File: config.mk
export PLATFORM = ihp-sg13g2
export DESIGN_NAME = mul_div_unit
export DESIGN_NICKNAME = d
export VERILOG_FILES = /design/src/rtl/mul_div_unit.sv
export SDC_FILE = /design/constraint.sdc
export NUM_CORES = 1
export LEC_CHECK = 0
export BUFFER_PORTS_ARGS = -buffer_cell sg13g2_buf_1
export CORE_ASPECT_RATIO = 1.25
export CORE_MARGIN = 20
export CORE_UTILIZATION = 45
export CTS_CLUSTER_SIZE = 8
export DETAILED_ROUTE_END_ITERATION = 10
export PLACE_DENSITY = 0.71
export SLEW_MARGIN = 20
export SYNTH_ARGS = -nofsm -noshare
export SYNTH_HDL_FRONTEND = slang
export SYNTH_SLANG_ARGS = --single-unit
export TNS_END_PERCENT = 50
File: constraint.sdc
create_clock -name clk -period 4 [get_ports clk]
set_clock_uncertainty 0.05 [all_clocks]
set_input_delay 0.4 -clock clk [delete_from_list [all_inputs] [get_ports clk]]
set_output_delay 0.4 -clock clk [all_outputs]
set_load 0.01 [all_outputs]
File: src/rtl/mul_div_unit.sv
// mul_div_unit: iterative RV32M multiply/divide (shift-add / restoring division, 34-edge latency).
// Optional MULDIV_FAST_MUL_EN: single-edge combinational multiply; division unchanged.
module mul_div_unit #(
  parameter int XLEN = 32
) (
  input  logic            clk,
  input  logic            rst,
  input  logic            start,
  input  logic [2:0]      MDOp,
  input  logic [XLEN-1:0] A,
  input  logic [XLEN-1:0] B,
  output logic            busy,
  output logic            done,
  output logic [XLEN-1:0] MDRes
);
`ifdef MULDIV_FAST_MUL_EN
  localparam bit FAST = 1'b1;
`else
  localparam bit FAST = 1'b0;
`endif
  typedef enum logic [1:0] {IDLE, CALC, FIX, DONE} state_t;
  state_t state, nxt;
  logic [4:0]  cnt;
  logic [63:0] p;
  logic [31:0] d;
  logic [2:0]  op;
  logic        neg;
  logic        sa, sb, div0, ovf, special, fast, neg_in;
  logic [31:0] a_abs, b_abs, spec_res, fast_res, fix_res;
  logic [63:0] fp, pn;
  logic [32:0] madd, dsub;
  always_comb begin
    sa       = A[31] & (MDOp[2] ? ~MDOp[0] : (MDOp[0] ^ MDOp[1]));
    sb       = B[31] & ((MDOp == 3'b001) | (MDOp[2] & ~MDOp[0]));
    a_abs    = sa ? -A : A;
    b_abs    = sb ? -B : B;
    div0     = MDOp[2] & (B == 32'd0);
    ovf      = MDOp[2] & ~MDOp[0] & (A == 32'h8000_0000) & (B == 32'hFFFF_FFFF);
    special  = div0 | ovf;
    spec_res = div0 ? (MDOp[1] ? A : 32'hFFFF_FFFF) : (MDOp[1] ? 32'd0 : 32'h8000_0000);
    neg_in   = (MDOp[2] & MDOp[1]) ? sa : sa ^ sb;
    fast     = FAST & ~MDOp[2];
    // sign-extended 64x64 product keeps the correct low 64 bits of the two's complement result
    fp       = {{32{sa}}, A} * {{32{sb}}, B};
    fast_res = (MDOp == 3'b000) ? fp[31:0] : fp[63:32];
    madd     = {1'b0, p[63:32]} + (p[0] ? {1'b0, d} : 33'd0);
    dsub     = p[63:31] - {1'b0, d};
    pn       = neg ? -p : p;
    fix_res  = op[2] ? (op[1] ? (neg ? -p[63:32] : p[63:32]) : (neg ? -p[31:0] : p[31:0]))
                     : ((op[1:0] == 2'b00) ? pn[31:0] : pn[63:32]);
  end
  always_ff @(posedge clk or posedge rst)
    if (rst) state <= IDLE;
    else state <= nxt;
  always_comb begin
    nxt = state;
    case (state)
      IDLE: nxt = start ? ((special | fast) ? DONE : CALC) : IDLE;
      CALC: nxt = (cnt == 5'd31) ? FIX : CALC;
      FIX:  nxt = DONE;
      DONE: nxt = IDLE;
      default: nxt = IDLE;
    endcase
  end
  always_comb begin
    busy = (state == CALC) | (state == FIX);
    done = state == DONE;
  end
  always_ff @(posedge clk or posedge rst)
    if (rst) begin
      cnt   <= '0;
      p     <= '0;
      d     <= '0;
      op    <= '0;
      neg   <= 1'b0;
      MDRes <= '0;
    end else if (state == IDLE && start) begin
      cnt <= '0;
      op  <= MDOp;
      neg <= neg_in;
      d   <= MDOp[2] ? b_abs : a_abs;
      p   <= {32'd0, MDOp[2] ? a_abs : b_abs};
      if (special) MDRes <= spec_res;
      else if (fast) MDRes <= fast_res;
    end else if (state == CALC) begin
      cnt <= cnt + 5'd1;
      p   <= op[2] ? (dsub[32] ? {p[62:0], 1'b0} : {dsub[31:0], p[30:0], 1'b1})
                   : {madd, p[31:1]};
    end else if (state == FIX) MDRes <= fix_res;
endmodule

==> qor.csv <==
metric,value,unit
status,"complete, but fails checks",
violations,max-fanout violations,
clock_latency,0.38,ns
hold_viol_final,0,
required,4.20,ns
worstHoldPathCells,3,
setup_ws,0.309,ns
cp_slowest_cell,or4_1,
clk_pin_slew,0.03,ns
period_minus_slack,3.69,ns
cts_max_level,5,
ys_types,38,
syn_inst,2314,
clock_path_buffers,3,
drc_errors,0,
path_cells,"or4_1, nor4_2, nand4_1, nor4_2, nand4_1, nor4_2, nand4_1, nand2b_2, or4_1, or4_1, nor3_2, nand2b_2, buf_1, nand3_1, nand2_1, a221oi_1, o21ai_1, a22oi_1",
p_leak,2080,nW
fillers,3690,
worstRegToRegCells,18,
wirelength,69.8,mm
wl_per_cell,28.9,um
final.setup.tns,0,ns
path_buf_inv,1,
drtAntennaViolNets,0,
dr_total_vias,16800,
die_w,263,um
hold_start,A[13],
grt_max_degree,17,
grt_pass1_wl,108,mm
final_max_slew_viol_count,0,
rrSetupSlack,0.31,ns
start_util,46.0,%
place_ws,0.111,ns
relSlewSlack,76.7,%
cpPeakStageDelay,0.28,ns
fanout_violations,1,
track_usage,10.9,%
ys_ff_latch,139,
grt_pass1_vias,16000,
final_common_cell,buf_1,
dieArea,83500,um2
path_delay_family,simple AND/OR/NAND/NOR gates,
rsz0062_at_grt,false,
grt_remaining_overflow,0,
pwr_density_cell,372,nW/um2
timing.rr.end,MDRes[30],
nets,2476,
dr.pass1.iters,5,
tritoncts,built,
setup_viol,0,
yosysWarnings,1,
cp.arrival,3.89,ns
fmaxAchievable,271,MHz
min_to,MDRes[13],
ctsRootBufferMaster,buf_8,
yosys.area.top_type,dfrbpq_1,
endpoint_kind,register,
synth.net_count,2384,
ctsHoldBuffers,0,
worst_ir_drop_vdd,16.9,mV
coreArea,60500,um2
yosys-top-cells-area,"dfrbpq_1, o21ai_1, xnor2_1, nand2_1, buf_1",
final_cell_mix,"buf_1, o21ai_1, nand2_1",
dp_hpwl,57.2,mm
synth_top_area_share,24.5,%
layout-drive-gt1-share,3.44,%
gp_congestion,0.559,
crit_type,reg2reg,
maxCapViolations,0,
rows,72,
period_share,92.3,%
well_tap_count,0,
port_buffers,103,
syn_to_final_growth,5.29,%
crit_fanout,8,
cp-start-kind,register,
via_per_inst,6.95,
synth_seq_area_share,24.5,%
regArea,6810,um2
antenna_found_initial,0,
cts-buffers-inserted,49,
avgSynthCellArea,12.0,um2
first_iter_violations,1522,
multi_input_area,17900,um2
die_y,318,um
worstHoldPathType,in2reg,
diodes,0,
reg2reg_from,p[1],
worst_slew_pin_slew,0.585,ns
cts.sinks,139,
syn_area,27800,um2
io_pins,104,
synthFlopType,dfrbpq_1,
[synthesized netlist by cell type, drive strengths merged, types with 12 or more instances]
library cell and count:
and3 12, nand4 37, o21ai 325, nand2b 45, nand2 249, nor2b 38, and2 36, nor3 58
buf 309, xnor2 171, or2 24, mux2 47, nand3 73, a22oi 92, a221oi 34, nor2 221
a21oi 168, inv 92, xor2 71, a21o 23, nor4 19, dfrbpq 139
[logic make-up after synthesis]
| kind of cell | Yosys count | synth area share (%) |
|---|---|---|
| flip-flops | 139 | 24.5 |
| XOR/XNOR | 242 | 12.6 |
| multiplexers | 47 | 3.06 |
| AO/OA/AOI/OAI | 642 | 22.5 |
| buffers and inverters | 401 | 11.4 |
| AND/OR/NAND/NOR | 843 | 26.0 |
[cell type report]
type                            instances  area share (%)
Clock buffer                           49            5.13
Clock inverter                         11           0.204
Inverter                               92            1.73
Multi-Input combinational cell       1774            60.9
Sequential cell                       139            23.2
Timing Repair Buffer                  350            8.79
[routing by layer]
metal | wire [um] | part of all wire, % | global-route usage [%]
Metal5 | 122 | 0.17 | 0
Metal4 | 6110 | 8.8 | 0.692
Metal3 | 30000 | 43 | 16.4
Metal2 | 33600 | 48 | 27.5
[power breakdown]
part	total, mW	switching, mW	internal, mW
combinational	6.05	3.70	2.34
sequential	3.13	0.474	2.65
clock	1.73	0.533	1.19
total	10.9	4.71	6.19
[worst max-delay path by stage]
stage / start / to / slack, ns / cells past startpoint
after floorplan: B[0] / MDRes[24] / 0.74 / 26
after global placement: B[0] / MDRes[2] / 0.22 / 20
after detailed placement: B[0] / MDRes[8] / 0.11 / 20
after CTS: d[1] / p[35] / 0.26 / 22
after global routing: d[0] / p[35] / 0.04 / 22
final: p[1] / MDRes[30] / 0.31 / 18
[worst min-delay path: cells and delay by family]
kind | cells | cell delay (ns)
and+or+nand+nor | 1 | 0.04
AOI/OAI and AO/OA | 1 | 0.07
buffers and inverters | 1 | 0.09
[registers in the layout (all words and copies together), names as in the netlist]
register and count:
cnt 5, p 64, d 32, op 3, state 2, neg 1, MDRes 32
[through the flow]
stage	hold slack, ns	cells	utilization [%]	total power [mW]	cell area, um2
after floorplan	0.213	2314	-	7.66	27800
after global placement	0.220	2349	45.8	8.85	27700
after detailed placement	0.224	2349	45.8	9.00	27700
after CTS	0.193	2409	48.4	10.8	29300
after global routing	0.190	2415	48.5	11.7	29300
final	0.230	2415	48.5	10.9	29300
[repair_timing]
item	CTS	global route
setup endpoints to repair	0	17
setup buffers	0	6
resized for setup	0	0
Power figures use the tool's default switching activity.
